$ cat src/rtl/emem_read_arbiter.sv
// emem_read_arbiter: two-client burst read arbiter in front of a 1-cycle-latency memory.
// Define EMEM_ARB_RR_EN for round-robin tie-breaking; default build is fixed priority (client 0 wins).
`ifndef REG_SIZE
`define REG_SIZE 32
`endif
`ifndef MEM_SIZE
`define MEM_SIZE 1024
`endif

module emem_read_arbiter #(
   parameter int REG_SIZE = `REG_SIZE,
   parameter int MEM_SIZE = `MEM_SIZE
) (
   input  logic                clk,
   input  logic                rst,
   input  logic                c0_req,
   input  logic [REG_SIZE-1:0] c0_addr,
   input  logic [7:0]          c0_len,
   output logic                c0_gnt,
   output logic                c0_rvalid,
   output logic [REG_SIZE-1:0] c0_rdata,
   output logic                c0_done,
   input  logic                c1_req,
   input  logic [REG_SIZE-1:0] c1_addr,
   input  logic [7:0]          c1_len,
   output logic                c1_gnt,
   output logic                c1_rvalid,
   output logic [REG_SIZE-1:0] c1_rdata,
   output logic                c1_done,
   output logic [REG_SIZE-1:0] mem_address,
   input  logic [REG_SIZE-1:0] mem_data_out,
   output logic                busy
);

   typedef enum logic [1:0] {IDLE, READ, DRAIN} state_t;

   localparam logic [REG_SIZE-1:0] LAST_ADDR = REG_SIZE'(MEM_SIZE - 1);

   state_t              state_q, state_d;
   logic [REG_SIZE-1:0] addr_q, addr_d;
   logic [7:0]          cnt_q, cnt_d;
   logic                owner_q, owner_d;
   logic                gnt_q, gnt_d;
   logic                rvalid_q, rvalid_d;
   logic                done_q, done_d;
   logic                win;
   logic [7:0]          len_sel;

`ifdef EMEM_ARB_RR_EN
   logic prio_q, prio_d;

   // prio_q names the client that wins the next tie
   always_comb begin
      win = !c0_req;
      if (c0_req && c1_req) win = prio_q;
   end
`else
   always_comb win = !c0_req;
`endif

   always_comb begin
      state_d  = state_q;
      addr_d   = addr_q;
      cnt_d    = cnt_q;
      owner_d  = owner_q;
      gnt_d    = 1'b0;
      rvalid_d = 1'b0;
      done_d   = 1'b0;
      len_sel  = win ? c1_len : c0_len;
`ifdef EMEM_ARB_RR_EN
      prio_d   = prio_q;
`endif
      unique case (state_q)
         IDLE: begin
            if (c0_req || c1_req) begin
               state_d = READ;
               owner_d = win;
               gnt_d   = 1'b1;
               addr_d  = win ? c1_addr : c0_addr;
               // cnt holds words remaining after the one on the bus
               cnt_d   = (len_sel == 8'd0) ? 8'd0 : len_sel - 8'd1;
`ifdef EMEM_ARB_RR_EN
               prio_d  = !win;
`endif
            end
         end
         READ: begin
            rvalid_d = 1'b1;
            if (cnt_q == 8'd0) begin
               done_d  = 1'b1;
               state_d = DRAIN;
            end else begin
               cnt_d  = cnt_q - 8'd1;
               addr_d = (addr_q == LAST_ADDR) ? '0 : addr_q + 1'b1;
            end
         end
         DRAIN: state_d = IDLE;
         default: state_d = IDLE;
      endcase
   end

   always_ff @(posedge clk or negedge rst) begin
      if (!rst) begin
         state_q  <= IDLE;
         addr_q   <= '0;
         cnt_q    <= 8'd0;
         owner_q  <= 1'b0;
         gnt_q    <= 1'b0;
         rvalid_q <= 1'b0;
         done_q   <= 1'b0;
      end else begin
         state_q  <= state_d;
         addr_q   <= addr_d;
         cnt_q    <= cnt_d;
         owner_q  <= owner_d;
         gnt_q    <= gnt_d;
         rvalid_q <= rvalid_d;
         done_q   <= done_d;
      end
   end

`ifdef EMEM_ARB_RR_EN
   always_ff @(posedge clk or negedge rst) begin
      if (!rst) prio_q <= 1'b0;
      else      prio_q <= prio_d;
   end
`endif

   assign c0_gnt      = gnt_q & !owner_q;
   assign c1_gnt      = gnt_q & owner_q;
   assign c0_rvalid   = rvalid_q & !owner_q;
   assign c1_rvalid   = rvalid_q & owner_q;
   assign c0_done     = done_q & !owner_q;
   assign c1_done     = done_q & owner_q;
   assign c0_rdata    = c0_rvalid ? mem_data_out : '0;
   assign c1_rdata    = c1_rvalid ? mem_data_out : '0;
   assign mem_address = addr_q;
   assign busy        = (state_q != IDLE);

endmodule

$ cat config.mk
export PLATFORM = ihp-sg13g2
export DESIGN_NAME = emem_read_arbiter
export DESIGN_NICKNAME = d
export VERILOG_FILES = /design/src/rtl/emem_read_arbiter.sv
export SDC_FILE = /design/constraint.sdc
export NUM_CORES = 1
export LEC_CHECK = 0
export BUFFER_PORTS_ARGS = -buffer_cell sg13g2_buf_2
export CORE_ASPECT_RATIO = 1.4
export CORE_MARGIN = 20
export CORE_UTILIZATION = 45
export DETAILED_ROUTE_END_ITERATION = 16
export HOLD_SLACK_MARGIN = 0.12
export PLACE_DENSITY = 0.77
export REMOVE_ABC_BUFFERS = 1
export SETUP_SLACK_MARGIN = 0.1
export SLEW_MARGIN = 20
export SYNTH_ARGS = -nofsm -noshare
export SYNTH_HDL_FRONTEND = slang
export SYNTH_SLANG_ARGS = --single-unit
export TNS_END_PERCENT = 30
$ cat constraint.sdc
create_clock -name clk -period 3.3 [get_ports clk]
set_input_delay 0.33 -clock clk [delete_from_list [all_inputs] [get_ports clk]]
set_output_delay 0.33 -clock clk [all_outputs]
set_load 0.02 [all_outputs]
$ cat ihp-sg13g2_excerpts/config.mk
# Some lines of ihp-sg13g2/config.mk
# The design's config.mk overrides what is set with ?=.
export DONT_USE_CELLS += \
sg13g2_lgcp_1 \
sg13g2_sighold \
sg13g2_slgcp_1 \
sg13g2_dfrbp_2
export IO_PLACER_V ?= Metal2
export IO_PLACER_H ?= Metal3
export MIN_ROUTING_LAYER    ?= Metal2
export MAX_ROUTING_LAYER    ?= Metal5
$ cat ihp-sg13g2_excerpts/tech.lef
# Some lines of ihp-sg13g2/lef/sg13g2_tech.lef
LAYER Metal2
  TYPE ROUTING ;
  DIRECTION VERTICAL ;
  PITCH 0.48 ;
  WIDTH 0.20 ;
END Metal2
LAYER Metal3
  TYPE ROUTING ;
  DIRECTION HORIZONTAL ;
  PITCH 0.42 ;
  WIDTH 0.20 ;
END Metal3
LAYER Metal4
  TYPE ROUTING ;
  DIRECTION VERTICAL ;
  PITCH 0.48 ;
  WIDTH 0.20 ;
END Metal4
LAYER Metal5
  TYPE ROUTING ;
  DIRECTION HORIZONTAL ;
  PITCH 0.42 ;
  WIDTH 0.20 ;
END Metal5
# Some lines of ihp-sg13g2/lef/sg13g2_stdcell.lef
SITE CoreSite
  CLASS CORE ;
  SIZE 0.48 BY 3.78 ;
END CoreSite
$ cat ihp-sg13g2_excerpts/setRC.tcl
# Some lines of ihp-sg13g2/setRC.tcl
# Resistance in kohm and capacitance in pF, per um of wire. Final timing uses extracted values instead.
set_layer_rc -layer Metal2 -resistance 2.53519E-03 -capacitance 1.69121E-04
set_layer_rc -layer Metal3 -resistance 1.54329E-03 -capacitance 1.82832E-04
set_layer_rc -layer Metal4 -resistance 6.31424E-04 -capacitance 1.66454E-04
set_layer_rc -layer Metal5 -resistance 6.84051E-04 -capacitance 8.57431E-05
set_wire_rc -signal -resistance 2.07259E-03 -capacitance 1.73072E-04
set_wire_rc -clock -resistance 2.48603E-03 -capacitance 1.44812E-04
$ cat ihp-sg13g2_excerpts/cells.lib
/* Parts of the Liberty data used for synthesis and timing (excerpt, values as in the source). It
   holds, for a selection of cell families, the type with the most total area after synthesis of the
   first run. Some cells of the worst setup path after synthesis of the first run are included. Some
   of that path's arcs have their delay table, with only the index points near the path's slews and
   loads. Where several tables fit an arc's edges, the slowest sets its delay; tables that set no
   delay on this path are left out. Everything else is left out. */
/* ihp-sg13g2/lib/sg13g2_stdcell_typ_1p20V_25C.lib */
library (sg13g2_stdcell_typ_1p20V_25C) {
  delay_model : table_lookup;
  capacitive_load_unit (1,pf);
  leakage_power_unit : "1pW";
  time_unit : "1ns";
  voltage_unit : "1V";
  nom_temperature : 25;
  nom_voltage : 1.2;
  operating_conditions (sg13g2_stdcell_typ_1p20V_25C) {
    process : 1;
    temperature : 25;
    voltage : 1.2;
  }
  lu_table_template (TIMING_DELAY_7x7ds1) {
    variable_1 : input_net_transition;
    variable_2 : total_output_net_capacitance;
  }
  cell (sg13g2_a221oi_1) {
    area : 14.5152;
    pin (Y) {
      direction : "output";
      function : "!((A1*A2)+(B1*B2)+C1)";
      timing () {
        related_pin : "A2";
        timing_sense : negative_unate;
        timing_type : combinational;
        when : "(A1 * B1 * !B2 * !C1)";
        cell_rise (TIMING_DELAY_7x7ds1) {
          index_1 ("0.0186, 0.0966");
          index_2 ("0.001, 0.0234, 0.039");
          values ( \
            "0.118621, 0.318279, 0.455509", \
            "0.148888, 0.349803, 0.48724" \
          );
        }
      }
    }
    pin (A1) {
      direction : "input";
      capacitance : 0.00296655;
    }
    pin (A2) {
      direction : "input";
      capacitance : 0.00300247;
    }
    pin (B1) {
      direction : "input";
      capacitance : 0.00292453;
    }
    pin (B2) {
      direction : "input";
      capacitance : 0.00302059;
    }
    pin (C1) {
      direction : "input";
      capacitance : 0.0028559;
    }
  }
  cell (sg13g2_and2_1) {
    area : 9.072;
    cell_leakage_power : 137.61;
    pin (X) {
      direction : "output";
      function : "(A*B)";
    }
    pin (A) {
      direction : "input";
      capacitance : 0.00254256;
    }
    pin (B) {
      direction : "input";
      capacitance : 0.00253612;
    }
  }
  cell (sg13g2_buf_4) {
    area : 14.5152;
    pin (X) {
      direction : "output";
      function : "A";
      timing () {
        related_pin : "A";
        timing_sense : positive_unate;
        timing_type : combinational;
        cell_fall (TIMING_DELAY_7x7ds1) {
          index_1 ("0.0186, 0.0966");
          index_2 ("0.001, 0.0936, 0.156");
          values ( \
            "0.0624446, 0.126646, 0.162059", \
            "0.0998451, 0.165055, 0.200625" \
          );
        }
      }
    }
    pin (A) {
      direction : "input";
      capacitance : 0.00370215;
    }
  }
  cell (sg13g2_dfrbpq_1) {
    area : 48.9888;
    cell_leakage_power : 510.516;
    pin (Q) {
      direction : "output";
      function : "IQ";
    }
    pin (CLK) {
      direction : "input";
      capacitance : 0.00276968;
    }
    pin (D) {
      direction : "input";
      capacitance : 0.00141962;
    }
    pin (RESET_B) {
      direction : "input";
      capacitance : 0.00508666;
    }
    ff (IQ,IQN) {
      clear : "RESET_B'";
      clocked_on : "CLK";
      next_state : "D";
    }
  }
  cell (sg13g2_mux2_1) {
    area : 18.144;
    cell_leakage_power : 246.339;
    pin (X) {
      direction : "output";
      function : "(!S*A0)+(S*A1)";
    }
    pin (A0) {
      direction : "input";
      capacitance : 0.00278055;
    }
    pin (A1) {
      direction : "input";
      capacitance : 0.00288461;
    }
    pin (S) {
      direction : "input";
      capacitance : 0.00505031;
    }
  }
  cell (sg13g2_nand4_1) {
    area : 10.8864;
    pin (Y) {
      direction : "output";
      function : "!(A*B*C*D)";
      timing () {
        related_pin : "A";
        timing_sense : negative_unate;
        timing_type : combinational;
        cell_fall (TIMING_DELAY_7x7ds1) {
          index_1 ("0.0186, 0.0966, 0.174");
          index_2 ("0.001, 0.0234");
          values ( \
            "0.0571422, 0.23621", \
            "0.0832838, 0.269501", \
            "0.101703, 0.302745" \
          );
        }
      }
    }
    pin (A) {
      direction : "input";
      capacitance : 0.00287103;
    }
    pin (B) {
      direction : "input";
      capacitance : 0.00301034;
    }
    pin (C) {
      direction : "input";
      capacitance : 0.00302907;
    }
    pin (D) {
      direction : "input";
      capacitance : 0.00299934;
    }
  }
  cell (sg13g2_nor4_2) {
    area : 21.7728;
    pin (Y) {
      direction : "output";
      function : "!(A+B+C+D)";
      timing () {
        related_pin : "C";
        timing_sense : negative_unate;
        timing_type : combinational;
        cell_rise (TIMING_DELAY_7x7ds1) {
          index_1 ("0.0186, 0.0966");
          index_2 ("0.001, 0.0468, 0.078");
          values ( \
            "0.0914896, 0.366506, 0.550948", \
            "0.115165, 0.392629, 0.577629" \
          );
        }
      }
    }
    pin (A) {
      direction : "input";
      capacitance : 0.00575888;
    }
    pin (B) {
      direction : "input";
      capacitance : 0.00571716;
    }
    pin (C) {
      direction : "input";
      capacitance : 0.00567206;
    }
    pin (D) {
      direction : "input";
      capacitance : 0.00553397;
    }
  }
  cell (sg13g2_o21ai_1) {
    area : 9.072;
    cell_leakage_power : 126.64;
    pin (Y) {
      direction : "output";
      function : "!((A1+A2)*B1)";
    }
    pin (A1) {
      direction : "input";
      capacitance : 0.00337155;
    }
    pin (A2) {
      direction : "input";
      capacitance : 0.0033406;
    }
    pin (B1) {
      direction : "input";
      capacitance : 0.00320963;
    }
  }
  cell (sg13g2_or3_1) {
    area : 12.7008;
    pin (X) {
      direction : "output";
      function : "(A+B+C)";
      timing () {
        related_pin : "C";
        timing_sense : positive_unate;
        timing_type : combinational;
        cell_fall (TIMING_DELAY_7x7ds1) {
          index_1 ("0.174, 0.3294");
          index_2 ("0.001, 0.0234");
          values ( \
            "0.164365, 0.241043", \
            "0.199386, 0.278259" \
          );
        }
      }
    }
    pin (A) {
      direction : "input";
      capacitance : 0.00259423;
    }
    pin (B) {
      direction : "input";
      capacitance : 0.00252763;
    }
    pin (C) {
      direction : "input";
      capacitance : 0.00240308;
    }
  }
}
After elaboration in Yosys (flattened, before gate mapping). Cells that the tools add are included.

Add/subtract/negate cells: 3. Multiply operators: 0. Divide/modulo/power cells: 0. Magnitude comparators: 0. Equal/unequal tests: 5. Shifts and indexed selects: 0. Mux-type cells: 20. Bitwise gates (word level): 6. Reduce and logical (&&, ||, !) cells: 11.

Operators by type and width (count): two-way mux 32 bit (6); case mux 32 bit (2 select lines) (1); adder 32 x 1 -> 32 bit, second input constant (1); == test 32 x 10 -> 1 bit, second input constant (1); two-way mux 8 bit (4); zero test 8 bit (2); case mux 8 bit (2 select lines) (1); subtractor 8 x 1 -> 8 bit, second input constant (2); AND 1 bit (6); inequality test 2 bit, second input constant (3); two-way mux 1 bit (5); two-way mux 2 bit (2); case mux 2 bit (2 select lines) (1); AND reduction 2 bit (2); nonzero test 2 bit (2); AND reduction 3 bit (1); == test 2 x 1 -> 1 bit, second input constant (1); zero test 1 bit (2); zero test 2 bit (1); logical OR 1 bit (1).

Bits in registers: 46. Latch bits: 0. RAM bits: 0. ROM bits: 0. Output and inout bits: 103. Logic and storage cells: 52. Memories: 0.

Logic depth before layout (Yosys ltp). Gate-level depths: netlist of the first run.

Word-level depth: 5. Mapped depth: 10. Gate-level depth less buffers: 7.

Least setup slack after synthesis of the first run. Ideal clock, no wire load.

Path kind: register -> register. Start: register addr_q[10] (netlist: mem_address[10]). End: register addr_q[31] (netlist: mem_address[31]). Library setup time: 0.138 ns. Data arrival time: 1.147 ns. Data required time: 3.162 ns. Path slack: 2.015 ns. Cell stages (with the launch flop): 8. Period minus slack after synthesis: 1.285 ns. Cells stage by stage: dfrbpq_1 > buf_8 > nand4_1 > or3_1 > buf_4 > nor4_2 > nand3_1 > a221oi_1.

Cells in the longest elaborated chain, start to end: 4. Elaborated cells between the ends (all ways): 5. Classes of those cells: add/sub (1); eq/ne (1); mux (3).

RTL lines: start: declaration (line 40) `logic [REG_SIZE-1:0] addr_q, addr_d;`; start signal: assignment (line 113) `addr_q <= addr_d;`; adder 32 x 1 -> 32 bit / == test 32 x 10 -> 1 bit (equally long branches) (line 94) `addr_d = (addr_q == LAST_ADDR) ? '0 : addr_q + 1'b1;`; two-way mux 32 bit * (line 94); two-way mux 32 bit * (line 89) `if (cnt_q == 8'd0) begin`; case mux 32 bit (2 select lines) * (line 73) `unique case (state_q)`.

Every way passes the cells marked *; elsewhere a longest branch is shown, timed or not. The select of a mux whose other input is x is not followed. A chain may end at the register's enable or synchronous reset.

Worst setup path in the final report of the first run.
Start: register state_q[1]. End: register addr_q[12] (netlist: mem_address[12]).

Cells in the longest elaborated chain, start to end: 3. Elaborated cells between the ends (all ways): 7. Classes of those cells: eq/ne (3); mux (1); reduce/logical (3).

RTL lines: start: declaration (line 39) `state_t state_q, state_d;`; start signal: assignment (line 112) `state_q <= state_d;`; == test 2 x 1 -> 1 bit / zero test 2 bit (equally long branches) (line 73); inequality test 2 bit (no line) / nonzero test 2 bit (equally long branches); AND reduction 3 bit (no line).

Several ways; a longest one is shown, not always the timed one.

The excerpt's cells in the synthesized netlist of the first run.
Instances and area: dfrbpq_1 (count 46, total area 2253.5 µm²); and2_1 (count 74, total area 671.3 µm²); o21ai_1 (count 55, total area 499.0 µm²); mux2_1 (count 23, total area 417.3 µm²); nand4_1 (count 11, total area 119.8 µm²); nor4_2 (count 5, total area 108.9 µm²); a221oi_1 (count 6, total area 87.1 µm²); buf_4 (count 4, total area 58.1 µm²); or3_1 (count 3, total area 38.1 µm²); types not in the excerpt (26) (count 309, total area 2889.7 µm²); all cells (count 536, total area 7142.7 µm²).

Cell delays on the worst setup path before layout of the first run. Ideal clock, no wire load.

Path kind: register -> register. Launch clock arrival: 0.0000 ns.

Arc by arc: dfrbpq_1 (pins CLK->Q, edge in and out rise->rise, input slew 0.0000 ns, output load 0.0287 pF, arc delay 0.2272 ns); buf_8 (pins A->X, edge in and out rise->rise, input slew 0.1244 ns, output load 0.0194 pF, arc delay 0.1099 ns); nand4_1 (pins A->Y, edge in and out rise->fall, input slew 0.0282 ns, output load 0.0154 pF, arc delay 0.1764 ns); or3_1 (pins C->X, edge in and out fall->fall, input slew 0.2091 ns, output load 0.0036 pF, arc delay 0.1810 ns); buf_4 (pins A->X, edge in and out fall->fall, input slew 0.0398 ns, output load 0.0167 pF, arc delay 0.0836 ns); nor4_2 (pins C->Y, edge in and out fall->rise, input slew 0.0285 ns, output load 0.0061 pF, arc delay 0.1250 ns); nand3_1 (pins C->Y, edge in and out rise->fall, input slew 0.1213 ns, output load 0.0030 pF, arc delay 0.1009 ns); a221oi_1 (pins A2->Y, edge in and out fall->rise, input slew 0.0717 ns, output load 0.0014 pF, arc delay 0.1429 ns).

Data arrival time: 1.1468 ns. Data required time: 3.1620 ns. Path slack: 2.0152 ns.

==> impl_metrics.py, run 1 <==
metrics = {
    "outcome": {
        "status": "complete, no violations",
    },
    "drt": {
        "wl_per_cell_um": 29.5,
        "first_pass_iters": 5,
        "ant_nets": 0,
        "drt-initial-drc-count": 440,
        "vias_per_cell": 6.23,
        "vias": 4763,
        "drc": 0,
        "wl_mm": 22.5,
    },
    "sta": {
        "setup_violations": 0,
        "clock_skew_ns": 0.00516,
        "timing.final.crit_share": 0.538,
        "worst_slew_pin_slew_ns": 0.355,
        "setup_ws_ns": 1.53,
        "min_period_ns": 1.77,
        "finalHoldViolations": 0,
        "slew_viol_final": 0,
        "slew_headroom": 0.858,
        "fmax_mhz": 564,
        "final.setup.tns_ns": 0,
        "drv_fanout": 0,
        "rsz0062_at_grt": "false",
    },
    "flow_run": {
        "cap_violations": 0,
    },
    "clocking": {
        "cts_setup_buffers": 0,
        "ctsHoldBuffers": 0,
        "cts_tree": "built",
        "ctsHtreeMaxLevel": 3,
        "cts.clk_slew.worst_paths_ns": 0.03,
        "clk_path_buf_depth": 2,
        "numCtsBuffers": 9,
        "clk_latency_ns": 0.17,
        "cts_root_buf": "buf_8",
        "cts_resized": 0,
        "cts.sinks": 46,
    },
    "place": {
        "place_ws_ns": 1.41,
        "numPlacedInstances": 753,
        "gp_congestion": 0.643,
        "place_area_sq_mm": 0.00894,
        "io_buffers": 218,
        "hpwlAfterDp_mm": 19.2,
    },
    "power": {
        "power.density_mw_per_mm2": 385,
        "p_leak_nw": 423,
        "peakVddDrop_mv": 5.43,
    },
    "finish": {
        "finalNonFillerCells": 764,
        "area.growth.synth_to_final_pct": 28.3,
        "antennaDiodeCount": 0,
        "stdcell_area_sq_mm": 0.00917,
        "fillers": 903,
        "mostFrequentLayoutCell": "buf_2",
        "layout-drive-gt1-share": 0.315,
        "mostFrequentLayoutCells": "buf_2 (218), and2_1 (74), o21ai_1 (55)",
        "final_core_util": 0.602,
        "nets": 880,
    },
    "critical_path": {
        "cp_max_fo": 8,
        "crit_path_start_kind": "register",
        "crit_required_ns": 3.34,
        "cp.arrival_ns": 1.82,
        "cp-end-kind": "register",
        "path_class": "reg -> reg",
    },
    "synthesis": {
        "synth_flop_cell": "dfrbpq_1",
        "synth_cell_types": 35,
        "ys_seq_area_frac": 0.315,
        "synth_cells": 536,
        "syn-cell-area_sq_mm": 0.00714,
        "avgSynthCellArea_sq_um": 13.3,
        "ys_ff_latch": 46,
        "ys_warn_count": 1,
    },
    "global_route": {
        "grt_pass1_vias": 4564,
        "grt_remaining_overflow": 0,
        "antenna_found_initial": 0,
        "grt_max_degree": 9,
        "grt_pass1_wl_mm": 33.9,
        "grt_usage": 0.108,
    },
    "floorplan": {
        "num_io_pins": 219,
        "start_util": 0.469,
        "n_tap_cell": 0,
        "die_w_um": 146,
        "dieArea_sq_mm": 0.0277,
        "rows": 38,
        "die_y_um": 189,
        "design.core.area_sq_mm": 0.0152,
    },
    "min_path": {
        "hold_path.class": "reg -> reg",
    },
}
[cell usage after synthesis, types with 5 or more instances]
master	instances	area share
nor2_1	39	0.040
and2_1	74	0.094
nand4_1	11	0.017
inv_1	20	0.015
and3_1	7	0.012
buf_1	26	0.026
nor2b_1	8	0.010
buf_8	7	0.023
nor4_1	12	0.018
nor4_2	5	0.015
a22oi_1	16	0.024
nand2_1	26	0.026
a21oi_1	39	0.050
a21o_1	7	0.012
mux2_1	23	0.058
nor3_1	16	0.020
a221oi_1	6	0.012
nand3_1	28	0.036
buf_2	14	0.018
nand2b_1	19	0.024
dfrbpq_1	46	0.32
and4_1	7	0.014
o21ai_1	55	0.070
[metrics by stage]
step	hold slack [ns]	power (mW)
after floorplan	0.308	2.35
after global placement	0.292	3.13
after detailed placement	0.292	3.17
after CTS	0.300	3.53
after global routing	0.322	3.75
final	0.301	3.53
[worst max-delay path, stage by stage (launching register included)]
cell      delay, ns
dfrbpq_1       0.21
nor2_1         0.22
nand2b_2       0.19
inv_1          0.16
nor2_2         0.11
inv_4          0.05
buf_1          0.16
buf_1          0.20
buf_1          0.18
o21ai_1        0.07
a22oi_1        0.09
[report_power, final]
part	internal, mW	switching [mW]
logic	0.705	1.13
clock network	0.202	0.146
registers	1.12	0.216
total	2.03	1.50
[metal layers]
layer	track usage	part of all wire	up-vias	wire, um
Metal1	-	-	2366	-
Metal2	0.306	0.56	2216	12700
Metal3	0.144	0.39	181	8770
Metal4	0.00149	0.047	0	1060
Metal5	0	0	-	0
[cells by family after synthesis]
kind of cell	after synthesis	synth area share
AO/OA/AOI/OAI	124	0.170
XOR/XNOR	5	0.0102
flip-flops	46	0.315
AND/OR/NAND/NOR	266	0.353
multiplexers	23	0.0584
buffers and inverters	72	0.0922
[state kept, by name (all words and copies together), names as in the netlist]
name,cells
mem_address,32
cnt_q,8
state_q,2
done_q,1
gnt_q,1
owner_q,1
rvalid_q,1
[final timing paths]
path                                 from               to  slack (ns)  depth (start not counted)
max                            state_q[1]  mem_address[12]        1.53                         10
min                        mem_address[9]   mem_address[9]        0.30                          2
max reg2reg                    state_q[1]  mem_address[12]        1.53                         10
min reg2reg                mem_address[9]   mem_address[9]        0.30                          2
max in group asynchronous             rst  mem_address[13]        2.34                          3
min in group asynchronous             rst   mem_address[2]        0.37                          1
[layout make-up]
class,instances,area [sq um],share of cell area
timing repair buffer,268,2340,0.255
sequential,46,2250,0.246
inverter,21,120,0.0131
multi-input combinational,418,4230,0.462
clock buffer,9,212,0.0232
clock inverter,2,10.9,0.00119
Power figures use the tool's default switching activity.
==> inputs of run 2 (changes only) <==
--- a/config.mk
+++ b/config.mk
@@ -5,13 +5,14 @@
 export SDC_FILE = /design/constraint.sdc
 export NUM_CORES = 1
 export LEC_CHECK = 0
+export ABC_AREA = 1
 export BUFFER_PORTS_ARGS = -buffer_cell sg13g2_buf_2
 export CORE_ASPECT_RATIO = 1.4
 export CORE_MARGIN = 20
 export CORE_UTILIZATION = 45
 export DETAILED_ROUTE_END_ITERATION = 16
 export HOLD_SLACK_MARGIN = 0.12
-export PLACE_DENSITY = 0.77
+export PLACE_DENSITY = 0.79
 export REMOVE_ABC_BUFFERS = 1
 export SETUP_SLACK_MARGIN = 0.1
 export SLEW_MARGIN = 20
==> constraint.sdc (replaced) <==
create_clock -name clk -period 1.8 [get_ports clk]
set_input_delay 0.18 -clock clk [delete_from_list [all_inputs] [get_ports clk]]
set_output_delay 0.18 -clock clk [all_outputs]
set_load 0.02 [all_outputs]
==> impl_metrics.py, run 2 <==
metrics = {
    "place": {
        "io_buffers": 218,
        "gp_congestion": 0.567,
        "hpwlAfterDp_mm": 17.7,
    },
    "power": {
        "comb_power_share": 0.538,
        "sequentialPowerShare": 0.392,
        "power.density_mw_per_mm2": 639,
        "p_leak_nw": 328,
        "total_power_mw": 5.90,
        "peakVddDrop_mv": 5.26,
        "p_switching_mw": 2.44,
        "p_int_mw": 3.47,
        "power.share.switching": 0.413,
        "clkPwrFrac": 0.069,
    },
    "floorplan": {
        "rows": 36,
        "design.core.area_sq_mm": 0.0137,
        "n_tap_cell": 0,
        "dieArea_sq_mm": 0.0256,
        "die_y_um": 182,
        "start_util": 0.470,
        "die_w_um": 141,
        "num_io_pins": 219,
    },
    "synthesis": {
        "synth_cells": 546,
        "synth_cell_types": 24,
        "avgSynthCellArea_sq_um": 11.8,
        "ys_top_cells_by_area": "dfrbpq_1 (35%), nor2_1 (12%), inv_1 (8.8%)",
        "netlist.area_leader.share": 0.350,
        "syn-cell-area_sq_mm": 0.00644,
        "ys_ff_latch": 46,
        "synth_common_cells": "inv_1 (104), nor2_1 (103), a21oi_1 (47), nand2_1 (47), dfrbpq_1 (46)",
        "post-synth-top-count-cell": "inv_1",
        "synth_flop_cell": "dfrbpq_1",
        "ys_warn_count": 1,
        "ys_seq_area_frac": 0.350,
        "synth_area_leader_cell": "dfrbpq_1",
    },
    "critical_path": {
        "cp.arrival_ns": 2.42,
        "cp-end-kind": "register",
        "crit_required_ns": 1.91,
        "r2r_cells": 26,
        "crit_path_start_kind": "register",
        "cp_max_fo": 3,
        "r2r_start": "mem_address[1]",
        "path_class": "reg -> reg",
        "rrSetupSlack_ns": -0.51,
        "r2r-end": "mem_address[7]",
    },
    "sta": {
        "min_period_ns": 2.31,
        "setup_violations": 14,
        "fmax_mhz": 434,
        "drv_fanout": 0,
        "setup_ws_ns": -0.506,
        "rsz0062_at_grt": "true",
        "slew_viol_final": 0,
        "timing.final.crit_share": 1.28,
        "worst_slew_pin_slew_ns": 0.261,
        "clock_skew_ns": 0.00708,
        "finalHoldViolations": 0,
        "slew_headroom": 0.896,
        "final.setup.tns_ns": -4.68,
    },
    "drt": {
        "metal3_length_mm": 7.70,
        "drt-metal2-wl_mm": 12.2,
        "wl_mm": 21.0,
        "drt-initial-drc-count": 394,
        "vias": 4703,
        "metal4WireLength_mm": 1.05,
        "wl_per_cell_um": 24.6,
        "drc": 0,
        "vias_per_cell": 5.50,
        "first_pass_iters": 5,
        "ant_nets": 0,
    },
    "global_route": {
        "grt_pass1_vias": 4365,
        "grt_pass1_wl_mm": 30.9,
        "grt_usage": 0.108,
        "grt_remaining_overflow": 0,
        "grt_max_degree": 9,
        "antenna_found_initial": 0,
    },
    "clocking": {
        "ctsHoldBuffers": 0,
        "ctsHtreeMaxLevel": 3,
        "cts_tree": "built",
        "clk_path_buf_depth": 2,
        "cts.sinks": 46,
        "cts_root_buf": "buf_4",
        "numCtsBuffers": 9,
        "cts.clk_slew.worst_paths_ns": 0.05,
        "clk_latency_ns": 0.23,
    },
    "outcome": {
        "status": "finished with violations",
        "violations": "setup timing",
    },
    "finish": {
        "mostFrequentLayoutCell": "buf_2",
        "nets": 971,
        "layout-drive-gt1-share": 0.317,
        "area.growth.synth_to_final_pct": 43.5,
        "largest_reg_flops": 32,
        "antennaDiodeCount": 0,
        "mostFrequentLayoutCells": "buf_2 (230), inv_1 (100), nor2_1 (97), buf_1 (97), a21oi_1 (46)",
    },
    "flow_run": {
        "cap_violations": 0,
    },
    "min_path": {
        "hold_path.class": "in -> async",
    },
}
==> run 2: cell families after synthesis <==
group	synth area share
DFF	0.350
xor gates and xnor gates	0.0113
muxes	0.0507
and+or+nand+nor	0.286
buffers and inverters	0.124
AOI/OAI and AO/OA	0.178
==> run 2: power by group through the flow <==
stage               sequential (mW)  combinational, mW  clock [mW]
global placement               2.30               3.00           0
detailed placement             2.31               3.09           0
global route                   2.35               3.48       0.459
floorplan                      2.48               1.57           0
finish                         2.32               3.18       0.410
CTS                            2.30               3.13       0.418
==> run 2: how the worst max path moves through the flow <==
stage / start / to / slack, ns / cells after the start
finish: mem_address[1] / mem_address[7] / -0.51 / 26
CTS: mem_address[1] / mem_address[30] / -0.36 / 16
global placement: mem_address[1] / mem_address[30] / -0.25 / 16
detailed placement: mem_address[3] / mem_address[30] / -0.37 / 16
floorplan: state_q[0] / mem_address[3] / -1.53 / 7
global route: mem_address[1] / mem_address[8] / -0.64 / 26
==> run 2: layout make-up <==
type / instances / area [sq um]
clock buffer: 9 / 131
clock inverter: 2 / 10.9
multi-input combinational: 366 / 3450
sequential: 46 / 2260
fill: 764 / 4470
inverter: 104 / 581
timing repair buffer: 328 / 2810
==> run 2: per-layer routing <==
layer | part of all wire | track usage | vias to the layer above
Metal3 | 0.37 | 0.138 | 180
Metal1 | - | - | 2414
Metal2 | 0.58 | 0.309 | 2109
Metal4 | 0.050 | 0.00700 | 0
Metal5 | 0 | 0 | -
==> run 2: per-stage QoR <==
step | setup WS (ns) | util | cell area [sq um] | hold slack, ns | cells
final | -0.506 | 0.674 | 9240 | 0.196 | 855
after global placement | -0.252 | 0.641 | 8790 | 0.270 | 815
after global routing | -0.636 | 0.674 | 9240 | 0.181 | 855
after detailed placement | -0.372 | 0.641 | 8790 | 0.270 | 815
after floorplan | -1.53 | - | 6210 | 0.249 | 516
after CTS | -0.356 | 0.667 | 9140 | 0.187 | 850
==> run 2: what timing repair did <==
item	4_1_cts	5_1_grt
setup buffers	24	5
pin swaps	6	8
setup endpoints to repair	27	39
gates resized for setup	13	19
==> run 2: critical path, cell delays in order, from the launching register on <==
cell and delay (ns):
dfrbpq_1 0.20, nand2_2 0.06, nor3_2 0.09, nand4_1 0.17, buf_1 0.11, buf_1 0.06, buf_1 0.07, buf_1 0.07
buf_1 0.06, buf_1 0.07, buf_1 0.06, buf_1 0.06, buf_1 0.06, buf_1 0.07, buf_1 0.06, buf_1 0.06
buf_1 0.06, buf_1 0.06, buf_1 0.06, buf_1 0.06, buf_1 0.06, buf_1 0.06, buf_1 0.06, buf_2 0.08
xnor2_1 0.09, a221oi_1 0.17, a21oi_1 0.06
==> inputs of run 3 (changes only) <==
==> constraint.sdc (replaced) <==
create_clock -name clk -period 1.8 [get_ports clk]
set_input_delay 0.18 -clock clk [delete_from_list [all_inputs] [get_ports clk]]
set_output_delay 0.18 -clock clk [all_outputs]
set_load 0.01 [all_outputs]
==> impl_metrics.py, run 3 (synthesized netlist as in run 2, its figures left out) <==
metrics = {
    "min_path": {
        "hold-path-cell-count": 3,
        "min-delay-start": "c1_req",
        "hold_end": "owner_q",
        "hold_path.class": "in -> reg",
    },
    "finish": {
        "finalNonFillerCells": 841,
        "antennaDiodeCount": 0,
        "layout-drive-gt1-share": 0.323,
        "largest_reg_flops": 32,
        "nets": 957,
        "area.growth.synth_to_final_pct": 42.0,
        "mostFrequentLayoutCells": "buf_2 (230), inv_1 (102), nor2_1 (97)",
        "mostFrequentLayoutCell": "buf_2",
    },
    "clocking": {
        "numCtsBuffers": 9,
        "cts.sinks": 46,
        "ctsHoldBuffers": 0,
        "cts_tree": "built",
        "clk_path_buf_depth": 2,
        "clk_latency_ns": 0.23,
        "ctsHtreeMaxLevel": 3,
        "cts_root_buf": "buf_4",
        "cts.clk_slew.worst_paths_ns": 0.04,
    },
    "global_route": {
        "grt_pass1_vias": 4343,
        "grt_remaining_overflow": 0,
        "use_metal3": 0.140,
        "grt_usage": 0.106,
        "grt_max_degree": 9,
        "use_metal2": 0.297,
        "grt_pass1_wl_mm": 30.4,
        "grt_busiest_layer": "Metal2",
        "antenna_found_initial": 0,
        "grtUsagemetal4": 0.00790,
    },
    "sta": {
        "fin_hold_ws_ns": 0.201,
        "rsz0062_at_grt": "true",
        "drv_fanout": 0,
        "min_period_ns": 2.36,
        "clock_skew_ns": 0.00799,
        "setup_violations": 14,
        "fmax_mhz": 424,
        "slew_viol_final": 0,
        "worst_slew_pin_slew_ns": 0.256,
        "setup_ws_ns": -0.559,
        "timing.final.crit_share": 1.31,
        "finalHoldViolations": 0,
        "slew_headroom": 0.898,
    },
    "drt": {
        "wl_mm": 20.3,
        "vias_per_cell": 5.47,
        "drc": 0,
        "ant_nets": 0,
        "vias": 4601,
        "first_pass_iters": 5,
        "drt-initial-drc-count": 339,
        "wl_per_cell_um": 24.1,
    },
    "critical_path": {
        "cp_num_buf_inv": 1,
        "crit_path_start_kind": "register",
        "cp_max_fo": 3,
        "r2r_cells": 17,
        "max_stage_delay_ns": 0.20,
        "path_cells": "nand2_2, nor3_2, nand4_1, nor3_2, nand4_1, nor3_2, nand4_1, nor3_2, nand4_1, nor3_2, buf_1, nand3_1, nor2_2, nand2b_1, nand2_1, nand3_1, a22oi_1",
        "cp_common_cell": "nor3_2",
        "cp.arrival_ns": 2.45,
        "crit_required_ns": 1.89,
        "path_delay_family": "simple AND/OR/NAND/NOR gates",
        "critPathSlowestCell": "dfrbpq_2",
        "r2r_start": "mem_address[1]",
        "path_class": "reg -> reg",
        "cp-end-kind": "register",
        "r2r-end": "mem_address[29]",
        "rrSetupSlack_ns": -0.56,
    },
    "floorplan": {
        "die_y_um": 182,
        "design.core.area_sq_mm": 0.0137,
        "n_tap_cell": 0,
        "die_w_um": 141,
        "num_io_pins": 219,
        "start_util": 0.470,
        "dieArea_sq_mm": 0.0256,
        "rows": 36,
    },
    "place": {
        "io_buffers": 218,
        "hpwlAfterDp_mm": 17.5,
        "gp_congestion": 0.581,
        "numPlacedInstances": 814,
    },
    "power": {
        "peakVddDrop_mv": 11.9,
        "power.density_mw_per_mm2": 608,
        "p_leak_nw": 335,
    },
    "flow_run": {
        "cap_violations": 0,
    },
    "outcome": {
        "violations": "setup timing",
        "status": "finished with violations",
    },
}
[run 3: cell type report]
type / count / area (sq um)
Fill cell: 756 / 4570
Multi-Input combinational cell: 366 / 3450
Timing Repair Buffer: 314 / 2730
Sequential cell: 46 / 2260
Inverter: 104 / 577
Clock buffer: 9 / 131
Clock inverter: 2 / 10.9
[run 3: layer usage]
layer / vias up / routed length (um)
Metal1: 2382 / -
Metal4: 0 / 1060
Metal2: 2054 / 11600
Metal5: - / 0
Metal3: 165 / 7610
[run 3: worst max path at each step]
stage,startpoint,endpoint,slack [ns],cells after the start
global placement,mem_address[2],mem_address[30],-0.28,16
detailed placement,mem_address[2],mem_address[30],-0.43,16
finish,mem_address[1],mem_address[29],-0.56,17
CTS,mem_address[2],mem_address[30],-0.42,16
global route,mem_address[1],mem_address[30],-0.71,16
floorplan,state_q[0],mem_address[3],-1.53,7
[run 3: where the power goes]
group | switching (mW) | internal (mW) | total, mW
Sequential | 0.237 | 2.09 | 2.32
Clock | 0.217 | 0.187 | 0.405
Combinational | 1.65 | 1.19 | 2.84
[run 3: metrics by stage]
stage                     setup TNS (ns)  total power, mW  utilization  area, sq um  setup WS, ns
after floorplan                   -45.94             3.76            -         6210         -1.53
after global placement             -1.60             5.00        0.640         8780        -0.284
after detailed placement           -2.98             5.08        0.640         8780        -0.428
after CTS                          -3.08             5.52        0.656         9000        -0.419
after global routing               -7.26             5.97        0.667         9150        -0.706
final                              -5.12             5.56        0.667         9150        -0.559
[run 3: timing repair]
action	in CTS	in global routing
endpoints found under the hold margin	0	0
pin swaps	3	12
gates resized for setup	17	22
endpoints found under the setup margin	32	40
setup buffers	5	11
[run 3: tightest hold or removal path: cells and delay by family]
family | cells | cell delay [ns]
buffers and inverters | 1 | 0.05
AO/OA/AOI/OAI | 2 | 0.13
